==> config.mk <==
export PLATFORM = ihp-sg13g2
export DESIGN_NAME = clk_div_multi
export DESIGN_NICKNAME = d
export VERILOG_FILES = /design/src/rtl/clk_div_pkg.sv /design/src/rtl/clk_div_ch.sv /design/src/rtl/clk_div_multi.sv
export SDC_FILE = /design/constraint.sdc
export NUM_CORES = 1
export LEC_CHECK = 0
export BUFFER_PORTS_ARGS = -buffer_cell sg13g2_buf_4
export CAP_MARGIN = 15
export CORE_ASPECT_RATIO = 0.8
export CORE_MARGIN = 22
export CORE_UTILIZATION = 40
export CTS_BUF_LIST = sg13g2_buf_16
export CTS_CLUSTER_SIZE = 6
export DETAILED_ROUTE_END_ITERATION = 6
export REMOVE_ABC_BUFFERS = 1
export SYNTH_ARGS = -nofsm -noshare
export SYNTH_HDL_FRONTEND = slang
export SYNTH_SLANG_ARGS = --single-unit
==> constraint.sdc <==
create_clock -name clk -period 1.44 [get_ports clk]
set_clock_uncertainty 0.2 [all_clocks]
set_input_delay 0.288 -clock clk [delete_from_list [all_inputs] [get_ports clk]]
set_output_delay 0.288 -clock clk [all_outputs]
set_load 0.02 [all_outputs]
==> src/rtl/clk_div_pkg.sv <==
// Shared constants and types for the multi-channel clock-enable divider.
package clk_div_pkg;

    // Output behaviour of a channel
    typedef enum logic {
        MODE_TOGGLE = 1'b0,
        MODE_PULSE  = 1'b1
    } mode_e;

    localparam int unsigned NUM_CH_DFLT  = 4;
    localparam int unsigned CNT_W_DFLT   = 32;
    localparam int unsigned DEF_DIV_DFLT = 0;

    // Width of a channel index; never narrower than one bit
    function automatic int unsigned ch_idx_w(input int unsigned n);
        return (n > 1) ? $clog2(n) : 1;
    endfunction

endpackage

==> src/rtl/clk_div_ch.sv <==
// One divider channel: counter, shadow/active configuration and registered outputs.
module clk_div_ch
    import clk_div_pkg::*;
#(
    parameter int unsigned CNT_W   = CNT_W_DFLT,
    parameter int unsigned DEF_DIV = DEF_DIV_DFLT
) (
    input  logic             clk,
    input  logic             rstn,
    input  logic             en,
    input  logic             sync,
    input  logic             wr,
    input  logic [CNT_W-1:0] wr_div,
    input  mode_e            wr_mode,
    output logic             pending,
    output logic             div,
    output logic             tick
);

    logic [CNT_W-1:0] cnt;
    logic [CNT_W-1:0] act_div;
    logic [CNT_W-1:0] shd_div;
    mode_e            act_mode;
    mode_e            shd_mode;
    logic             tc_c;
    logic             apply_c;
    logic             mode_chg_c;

    // Terminal count, and the only moments a shadow config may become active
    always_comb begin
        tc_c       = en & ~sync & (cnt == act_div);
        apply_c    = pending & (tc_c | sync | ~en);
        mode_chg_c = apply_c & (shd_mode != act_mode);
    end

    // Configuration hand-off, period counter and output registers
    always_ff @(posedge clk) begin
        if (!rstn) begin
            cnt      <= '0;
            act_div  <= CNT_W'(DEF_DIV);
            shd_div  <= CNT_W'(DEF_DIV);
            act_mode <= MODE_TOGGLE;
            shd_mode <= MODE_TOGGLE;
            pending  <= 1'b0;
            div      <= 1'b0;
            tick     <= 1'b0;
        end else begin
            // A write is only accepted while nothing is pending, so it never meets an apply
            if (apply_c) begin
                act_div  <= shd_div;
                act_mode <= shd_mode;
                pending  <= 1'b0;
            end else if (wr) begin
                shd_div  <= wr_div;
                shd_mode <= wr_mode;
                pending  <= 1'b1;
            end

            if (sync || !en) begin
                cnt  <= '0;
                tick <= 1'b0;
                div  <= 1'b0;
            end else if (tc_c) begin
                cnt  <= '0;
                tick <= 1'b1;
                div  <= (act_mode == MODE_TOGGLE) ? ~div : 1'b1;
            end else begin
                cnt  <= cnt + CNT_W'(1);
                tick <= 1'b0;
                div  <= (act_mode == MODE_TOGGLE) ? div : 1'b0;
            end

            // Start a new mode from a known low level
            if (mode_chg_c) begin
                div <= 1'b0;
            end
        end
    end

endmodule

==> src/rtl/clk_div_multi.sv <==
// Bank of independent clock-enable dividers sharing one configuration port.
module clk_div_multi
    import clk_div_pkg::*;
#(
    parameter  int unsigned NUM_CH  = NUM_CH_DFLT,
    parameter  int unsigned CNT_W   = CNT_W_DFLT,
    parameter  int unsigned DEF_DIV = DEF_DIV_DFLT,
    localparam int unsigned CH_W    = ch_idx_w(NUM_CH)
) (
    input  logic              clk,
    input  logic              rstn,
    input  logic [NUM_CH-1:0] ch_en,
    input  logic              sync_i,
    input  logic              cfg_valid,
    output logic              cfg_ready,
    input  logic [CH_W-1:0]   cfg_ch,
    input  logic [CNT_W-1:0]  cfg_div,
    input  logic              cfg_mode,
    output logic [NUM_CH-1:0] div_o,
    output logic [NUM_CH-1:0] tick_o
);

    // Every encodable channel index gets a slot; unused slots never block
    localparam int unsigned NUM_SLOT = 1 << CH_W;

    logic [NUM_CH-1:0]   pending;
    logic [NUM_SLOT-1:0] pend_pad;

    // Ready follows the registered pending flag of the addressed channel
    always_comb begin
        pend_pad  = NUM_SLOT'(pending);
        cfg_ready = ~pend_pad[cfg_ch];
    end

    for (genvar i = 0; i < NUM_CH; i++) begin : g_ch
        logic wr_c;

        // Transfer strobe for this channel only
        always_comb begin
            wr_c = cfg_valid & cfg_ready & (cfg_ch == CH_W'(i));
        end

        clk_div_ch #(
            .CNT_W   (CNT_W),
            .DEF_DIV (DEF_DIV)
        ) u_ch (
            .clk     (clk),
            .rstn    (rstn),
            .en      (ch_en[i]),
            .sync    (sync_i),
            .wr      (wr_c),
            .wr_div  (cfg_div),
            .wr_mode (mode_e'(cfg_mode)),
            .pending (pending[i]),
            .div     (div_o[i]),
            .tick    (tick_o[i])
        );
    end

endmodule

==> impl_metrics.yaml, run 1 <==
worst_setup_path:
  path_max_fanout: 8
  startpoint_type: "flop"
  cp-end-kind: "flop"
  setup.worst_path.start: "g_ch[2].u_ch.cnt[22]"
  cp.required_ns: 1.44
  crit_arrival_ns: 1.67
  crit_end: "g_ch[2].u_ch.act_div[30]"
  path_class: "reg2reg"
  worstReg2RegStart: "g_ch[2].u_ch.cnt[22]"
  regToRegEndpoint: "g_ch[2].u_ch.act_div[30]"
  reg2regPathDepth: 9
  rrSetupSlack_ns: -0.22
sta:
  hold_ws_ns: 0.0601
  worst_slack_ns: -0.225
  rsz0062_at_grt: "true"
  max_freq_mhz: 601
  drv_fanout: 1
  max_slew_margin_pct: 88.8
  worst_pin_slew_ns: 0.281
  setup_viol: 268
  finalCritPeriodShare_pct: 116
  post-route-min-period_ns: 1.66
  hold_viol_final: 0
  drv_slew: 0
pwr:
  ir_drop_v: 0.0130
  p_int_mw: 26.0
  p_leak_nw: 3070
  seqPwrFrac_pct: 50.4
  p_sw_mw: 4.79
  switching_share_pct: 15.6
  pwr-share-clk_pct: 44.9
  powerDensity_nw_per_um2: 602
  combPwrFrac_pct: 4.8
routing:
  wl_um: 73900
  routedWlPerCell_um: 25.7
  drtIter0Drc: 510
  antenna_left: 0
  drc: 0
  firstDrtPassIters: 4
  vias: 14700
  viasPerCell: 5.11
final_layout:
  layout_common_cells: "tiehi, and2_1, buf_1"
  final_nets: 2910
  n_antenna_cell: 0
  fin_area_um2: 51100
  finalNonFillerCells: 2878
  fill_cells: 4879
  drive_above_1_share_pct: 19.2
  area_growth_syn_to_layout_pct: 34.6
  final_common_cell: "tiehi"
floorplan:
  fp.dieH_um: 319
  row_count: 72
  dieArea_um2: 124000
  core_area_um2: 93700
  tap_cells: 0
  initial_core_util_pct: 40.5
  io_pins: 52
  die_w_um: 388
cts:
  clkTransAtPathRegs_ns: 0.02
  cts_tree: "built"
  cts_root_buf: "buf_16"
  clk_latency_ns: 0.33
  cts_buffers: 85
  clk_path_buf_depth: 3
  clkSinkCount: 404
  htree_levels: 4
worst_hold_path:
  hp-start: "ch_en[0]"
  worstHoldPathType: "in2reg"
run_status:
  status: "complete, but fails checks"
  failed_checks: "fanout limit, setup timing"
placement:
  dpl-instance-area_um2: 43900
  io_buffers: 51
  gp_congestion: 0.467
  dp_hpwl_um: 54000
  placed_cells: 2697
grt:
  grt_pass1_wl_um: 112000
  grt-ovfl-total: 0
  grt_pass1_vias: 15900
  grt_usage_pct: 7.70
  grt_max_degree: 17
  antenna_found_initial: 0
yosys:
  yosysTopAreaCell: "dfrbpq_1"
  ys.flop_type: "dfrbpq_1"
  synth_seq_cells: 404
  synth_cell_types: 33
  avgSynthCellArea_um2: 19.3
  ys_warn_count: 1
  netlist_area_um2: 37900
  synth_top_area_share_pct: 52.2
  synth.area.top_cells: "dfrbpq_1, mux2_1, and2_1"
  synth-seq-area-share_pct: 52.2
  netlist_instances: 1969
run:
  drv_cap: 0
==> through the flow <==
step	power, mW	TNS, ns	util (%)	setup WS, ns
6_report	30.8	-44.68	54.5	-0.225
5_1_grt	31.4	-65.30	54.5	-0.324
3_5_place_dp	16.8	-57.21	46.9	-0.315
3_3_place_gp	16.8	-52.53	46.9	-0.312
2_1_floorplan	16.2	-226.81	-	-1.03
4_1_cts	30.8	-40.73	53.4	-0.230
==> flip-flops by register name (all words and copies together) (netlist names) <==
name,cells
g_ch.u_ch.div,4
g_ch.u_ch.act_div,128
g_ch.u_ch.act_mode,4
g_ch.u_ch.shd_div,128
g_ch.u_ch.cnt,128
g_ch.u_ch.shd_mode,4
g_ch.u_ch.tick,4
g_ch.u_ch.pending,4
==> layer usage <==
| metal | global-route usage, % | wire [um] | part of all wire (%) | vias up |
|---|---|---|---|---|
| Metal3 | 12.4 | 31800 | 43 | 176 |
| Metal2 | 18.6 | 40500 | 55 | 6442 |
| Metal4 | 0.383 | 1660 | 2.2 | 2 |
| Metal1 | - | - | - | 8097 |
| Metal5 | 0 | 1 | 0.0014 | - |
==> synth_stat cells, drive strengths merged (6+ instances only) <==
| master | count |
|---|---|
| nor2b | 7 |
| inv | 42 |
| o21ai | 8 |
| nor2 | 163 |
| a21oi | 8 |
| nand2 | 52 |
| mux2 | 267 |
| dfrbpq | 404 |
| nand4 | 60 |
| and2 | 400 |
| nor3 | 26 |
| buf | 204 |
| nor4 | 14 |
| xor2 | 62 |
| and4 | 7 |
| nand3 | 39 |
| nand2b | 6 |
| xnor2 | 189 |
==> cell families after synthesis <==
kind of cell / synth area share (%)
other: 0.0191
xor gates and xnor gates: 9.60
muxes: 12.9
buffers and inverters: 6.36
DFF: 52.2
AOI/OAI and AO/OA: 0.435
and+or+nand+nor: 18.5
==> power by group through the flow <==
stage,registers [mW],clock network [mW],logic (mW)
global placement,15.6,0,1.19
global route,15.5,14.3,1.59
CTS,15.5,13.9,1.36
finish,15.5,13.8,1.46
detailed placement,15.6,0,1.21
floorplan,15.6,0,0.641
==> worst min path at each step <==
stage / end / cells past startpoint
3_3_place_gp: g_ch[3].u_ch.div / 2
4_1_cts: g_ch[0].u_ch.div / 4
6_report: g_ch[0].u_ch.div / 4
2_1_floorplan: g_ch[1].u_ch.cnt[0] / 1
3_5_place_dp: g_ch[3].u_ch.div / 2
5_1_grt: g_ch[0].u_ch.div / 4
==> worst max-delay path, cell delays in order, from the launching register on <==
cell and delay, ns:
dfrbpq_2 0.19, xnor2_1 0.12, nand4_1 0.19, nor4_2 0.17, nand2_2 0.09, buf_8 0.09, a21oi_2 0.10, buf_8 0.14
buf_16 0.09, mux2_1 0.16
==> cell type report <==
type | count | area, um2 | area share, %
Clock inverter | 1 | 10.9 | 0.0213
Timing Repair Buffer | 612 | 7260 | 14.2
Multi-Input combinational cell | 1318 | 16400 | 32.0
Tie cell | 404 | 2930 | 5.74
Sequential cell | 404 | 19900 | 38.9
Clock buffer | 97 | 4400 | 8.62
Inverter | 42 | 230 | 0.451
==> timing repair <==
item | in CTS | in global routing
endpoints found under the setup margin | 272 | 278
endpoints found under the hold margin | 2 | 0
pin swaps | 125 | 84
hold buffers | 1 | 0
gates resized for setup | 212 | 132
setup buffers | 53 | 38
(Power assumes the default switching activity.)
==> run 2, diff against run 1 <==
- HOLD_SLACK_MARGIN: default -> 0.06
- SETUP_SLACK_MARGIN: default -> 0.02
==> run 2 against run 1 <==
The flow still finishes with violations (fanout limit, setup timing). Count of clock-buffer cells in the layout unchanged. Total power grew 0.19%. Sequential cell count unchanged. Critical endpoint unchanged. Final cell count grew 1.3%. Combinational power up 5%.
==> impl_metrics.yaml, run 2 (synthesis results as in run 1) <==
sta:
  drv_fanout: 1
  worst_slack_ns: -0.268
  worst_pin_slew_ns: 0.281
  hold_viol_final: 0
  max_freq_mhz: 586
  rsz0062_at_grt: "true"
  finalCritPeriodShare_pct: 119
  post-route-min-period_ns: 1.71
  setup_viol: 268
  max_slew_margin_pct: 88.8
  drv_slew: 0
cts:
  cts_root_buf: "buf_16"
  cts_tree: "built"
  htree_levels: 4
  cts_buffers: 85
  clk_latency_ns: 0.33
  clk_path_buf_depth: 3
  clkSinkCount: 404
  clkTransAtPathRegs_ns: 0.02
grt:
  antenna_found_initial: 0
  grt_max_degree: 17
  grt-ovfl-total: 0
  grt_usage_pct: 7.75
  grt_pass1_vias: 16100
  grt_pass1_wl_um: 113000
run_status:
  status: "complete, but fails checks"
  failed_checks: "fanout limit, setup timing"
routing:
  wl_metal2_um: 40800
  drc: 0
  wl_um: 74300
  routedWlPerCell_um: 25.5
  drtIter0Drc: 512
  antenna_left: 0
  wl_metal3_um: 31800
  firstDrtPassIters: 4
  viasPerCell: 5.08
  vias: 14800
  wl_metal4_um: 1750
worst_setup_path:
  path_max_fanout: 8
  cp-end-kind: "flop"
  crit_arrival_ns: 1.71
  cp.required_ns: 1.44
  path_class: "reg2reg"
  startpoint_type: "flop"
floorplan:
  die_w_um: 388
  io_pins: 52
  row_count: 72
  fp.dieH_um: 319
  tap_cells: 0
  initial_core_util_pct: 40.5
  dieArea_um2: 124000
  core_area_um2: 93700
placement:
  dp_slack_ns: -0.315
  io_buffers: 51
  gp_congestion: 0.467
  dpl-instance-area_um2: 43900
  dp_hpwl_um: 54000
final_layout:
  layout_common_cells: "tiehi, and2_1, buf_1"
  fin_area_um2: 51700
  reg.largest.list: "g_ch.u_ch.act_div: 128 flops, g_ch.u_ch.cnt: 128 flops, g_ch.u_ch.shd_div: 128 flops"
  final_nets: 2948
  fill_cells: 4830
  drive_above_1_share_pct: 19.1
  n_antenna_cell: 0
  area_growth_syn_to_layout_pct: 36.3
  final_common_cell: "tiehi"
pwr:
  ir_drop_v: 0.0136
  p_total_mw: 30.8
  p_leak_nw: 3050
  powerDensity_nw_per_um2: 596
run:
  drv_cap: 0
worst_hold_path:
  worstHoldPathType: "reg2reg"
==> run 2: cell count changes in the layout (fill, tap and decap cells not counted), sizes merged <==
cell / previous run / this run
dlygate4sd3: 1 / 36
buf: 708 / 711
==> run 2: power breakdown <==
part           switching [mW]  total [mW]  internal [mW]
clock network            4.04        13.8           9.76
logic                   0.692        1.53          0.834
registers              0.0637        15.5           15.4
==> run 2: routing by layer <==
| metal | share of wire [%] | up-vias | track usage [%] |
|---|---|---|---|
| Metal1 | - | 8177 | - |
| Metal2 | 55 | 6495 | 18.8 |
| Metal3 | 43 | 153 | 12.4 |
| Metal4 | 2.3 | 0 | 0.403 |
| Metal5 | 0 | - | 0 |
==> run 2: final cells by class <==
cell class / instances / area (um2) / share of cell area (%)
clock inverters: 1 / 10.9 / 0.0211
inverters: 42 / 232 / 0.449
flip-flops and latches: 404 / 19900 / 38.4
clock buffers: 97 / 4400 / 8.51
tie cells: 404 / 2930 / 5.67
repair buffers: 650 / 7880 / 15.2
multi-input cells: 1318 / 16400 / 31.7
==> run 2: worst paths after layout <==
check,cells after the start,from,to,slack [ns]
worst max register to register,9,g_ch[2].u_ch.cnt[21],g_ch[2].u_ch.act_div[30],-0.27
worst min register to register,2,g_ch[0].u_ch.cnt[0],g_ch[0].u_ch.cnt[0],0.14
worst min-delay path,2,g_ch[0].u_ch.cnt[0],g_ch[0].u_ch.cnt[0],0.14
worst max-delay path,9,g_ch[2].u_ch.cnt[21],g_ch[2].u_ch.act_div[30],-0.27
==> run 2: through the flow <==
step / std cells / utilization [%] / hold slack (ns) / TNS, ns
final: 2916 / 55.2 / 0.143 / -48.18
after floorplan: 2168 / - / 0.104 / -226.81
after global placement: 2695 / 46.9 / 0.137 / -52.53
after detailed placement: 2697 / 46.9 / 0.159 / -57.21
after global routing: 2916 / 55.2 / 0.150 / -66.23
after CTS: 2891 / 54.1 / 0.0614 / -40.77
==> run 2: timing repair <==
action                     in CTS  in global routing
setup endpoints to repair     272                287
pin swaps                     126                 96
gates cloned                    0                  0
resized for setup             216                131
setup buffers                  63                 30
hold endpoints to repair      110                  1
hold buffers                   35                  1
==> run 2: critical path, cell delays in order, from the launching register on <==
cell and delay [ns]:
dfrbpq_2 0.19, xnor2_1 0.14, nand4_1 0.20, nor4_2 0.18, nand2_2 0.10, buf_8 0.09
a21oi_2 0.10, buf_8 0.14, buf_16 0.09, mux2_1 0.16
==> run 3, diff against run 2 <==
- BUFFER_PORTS_ARGS: -buffer_cell sg13g2_buf_4 -> default
- DONT_BUFFER_PORTS: default -> 1
==> run 3 against run 2 <==
The run ends with hold timing, fanout limit, setup timing unresolved. Total power shrank 1.1%. First-iteration DRC count grew 45%. Count of clock-buffer cells in the layout is the same. Critical path depth shrank 1. Cell area shrank 4.1%. Utilization shrank 2.3 points. Global-route usage shrank 0.46 points. Combinational power shrank 18%. Critical endpoint is now g_ch[3].u_ch.act_div[7]. Highest routed layer unchanged.
==> impl_metrics.yaml, run 3 (synthesis results as in run 1) <==
run_status:
  status: "complete, but fails checks"
  failed_checks: "hold timing, fanout limit, setup timing"
worst_setup_path:
  path_class: "reg2reg"
  startpoint_type: "flop"
  crit_arrival_ns: 1.77
  cp-end-kind: "flop"
  path_max_fanout: 8
  cp.required_ns: 1.43
floorplan:
  initial_core_util_pct: 40.5
  row_count: 72
  core_area_um2: 93700
  die_w_um: 388
  fp.dieH_um: 319
  io_pins: 52
  dieArea_um2: 124000
  tap_cells: 0
grt:
  antenna_found_initial: 0
  grt_max_degree: 403
  grt_usage_pct: 7.30
  grt-ovfl-total: 0
  grt_pass1_vias: 15100
  grt_pass1_wl_um: 106000
pwr:
  p_sw_mw: 4.61
  p_leak_nw: 3150
  p_total_mw: 30.5
  ir_drop_v: 0.0163
  p_int_mw: 25.9
  powerDensity_nw_per_um2: 615
  combPwrFrac_pct: 4.1
  pwr-share-clk_pct: 45.1
  seqPwrFrac_pct: 50.8
  switching_share_pct: 15.1
routing:
  viasPerCell: 5.21
  drtIter0Drc: 741
  wl_metal4_um: 1290
  antenna_left: 0
  vias: 14200
  wl_metal3_um: 30100
  wl_metal2_um: 38400
  routedWlPerCell_um: 25.6
  wl_um: 69700
  drc: 0
  firstDrtPassIters: 5
cts:
  clkTransAtPathRegs_ns: 0.02
  htree_levels: 4
  clk_path_buf_depth: 3
  clkSinkCount: 404
  clk_latency_ns: 0.32
  cts_tree: "built"
  cts_root_buf: "buf_16"
  cts_buffers: 85
final_layout:
  multiInputGateArea_um2: 16400
  reg.largest.list: "g_ch.u_ch.act_div: 128 flops, g_ch.u_ch.cnt: 128 flops, g_ch.u_ch.shd_div: 128 flops"
  drive_above_1_share_pct: 15.9
  final_nets: 2755
  area_growth_syn_to_layout_pct: 30.7
  fill_cells: 4914
  regArea_um2: 19800
  finalNonFillerCells: 2724
  final_common_cell: "tiehi"
  fin_area_um2: 49600
  layout_common_cells: "tiehi, and2_1, dfrbpq_1"
placement:
  placed_cells: 2545
  dp_hpwl_um: 48600
  dpl-instance-area_um2: 42200
  gp_congestion: 0.466
  io_buffers: 0
sta:
  drv_fanout: 1
  hold_ws_ns: -0.0422
  setup_viol: 271
  hold_viol_final: 10
  rsz0062_at_grt: "true"
  worst_slack_ns: -0.333
  worst_pin_slew_ns: 0.438
  finalCritPeriodShare_pct: 123
  drv_slew: 0
  post-route-min-period_ns: 1.77
  max_slew_margin_pct: 82.5
  max_freq_mhz: 564
worst_hold_path:
  worstHoldPathType: "in2reg"
run:
  drv_cap: 0
## run 3: cell types whose count changed in the layout (fill, tap and decap cells not counted), sizes merged
cell         previous run  this run
buf                   711       516
dlygate4sd3            36        38
antennanp               0         1
## run 3: critical path, stage by stage, from the launching register on
cell	delay (ns)
dfrbpq_1	0.19
xnor2_1	0.14
nand4_1	0.19
nor4_2	0.22
nand3_1	0.17
a21oi_2	0.17
buf_8	0.13
buf_16	0.08
mux2_1	0.15
## run 3: final timing paths
check / start / end / slack [ns] / cells past startpoint
hold reg to reg: g_ch[0].u_ch.cnt[0] / g_ch[0].u_ch.cnt[0] / 0.14 / 2
hold / removal: rstn / g_ch[3].u_ch.shd_div[6] / -0.04 / 1
setup reg to reg: g_ch[3].u_ch.cnt[21] / g_ch[3].u_ch.act_div[7] / -0.33 / 8
setup / recovery: g_ch[3].u_ch.cnt[21] / g_ch[3].u_ch.act_div[7] / -0.33 / 8
## run 3: cell type report
| cell class | instances | area share, % |
|---|---|---|
| antenna | 1 | 0.0110 |
| tie | 404 | 5.92 |
| inverter | 42 | 0.476 |
| clock inverter | 1 | 0.0220 |
| clock buffer | 97 | 8.88 |
| timing repair buffer | 457 | 11.6 |
| sequential | 404 | 40.0 |
| multi-input combinational | 1318 | 33.0 |
## run 3: timing repair
item                                    4_1_cts  5_1_grt
gates resized for setup                     180      127
hold buffers                                 38        0
hold endpoints to repair                    143        0
pin swaps                                    88       74
setup buffers                                26       17
endpoints found under the setup margin      273      274
## run 3: power groups by stage
stage / Clock [mW] / Combinational [mW] / Sequential, mW
global placement: 0 / 0.833 / 15.6
detailed placement: 0 / 0.845 / 15.6
global route: 14.3 / 1.35 / 15.5
floorplan: 0 / 0.641 / 15.6
CTS: 13.9 / 1.16 / 15.5
finish: 13.7 / 1.25 / 15.5
## run 3: metal layers
layer	vias up	global-route usage, %	share of wire, %
Metal3	153	11.8	43
Metal4	0	0.0237	1.8
Metal2	6270	17.9	55
Metal5	-	0	0
Metal1	7777	-	-
## run 3: per-stage QoR
| stage | utilization, % | worst slack, ns | setup TNS (ns) | hold slack (ns) |
|---|---|---|---|---|
| 2_1_floorplan | - | -1.03 | -226.81 | 0.104 |
| 3_3_place_gp | 45.1 | -0.517 | -101.56 | 0.143 |
| 3_5_place_dp | 45.1 | -0.506 | -99.70 | 0.153 |
| 4_1_cts | 52.0 | -0.303 | -55.23 | 0.0600 |
| 5_1_grt | 52.9 | -0.462 | -98.08 | 0.0720 |
| 6_report | 52.9 | -0.333 | -59.60 | -0.0422 |
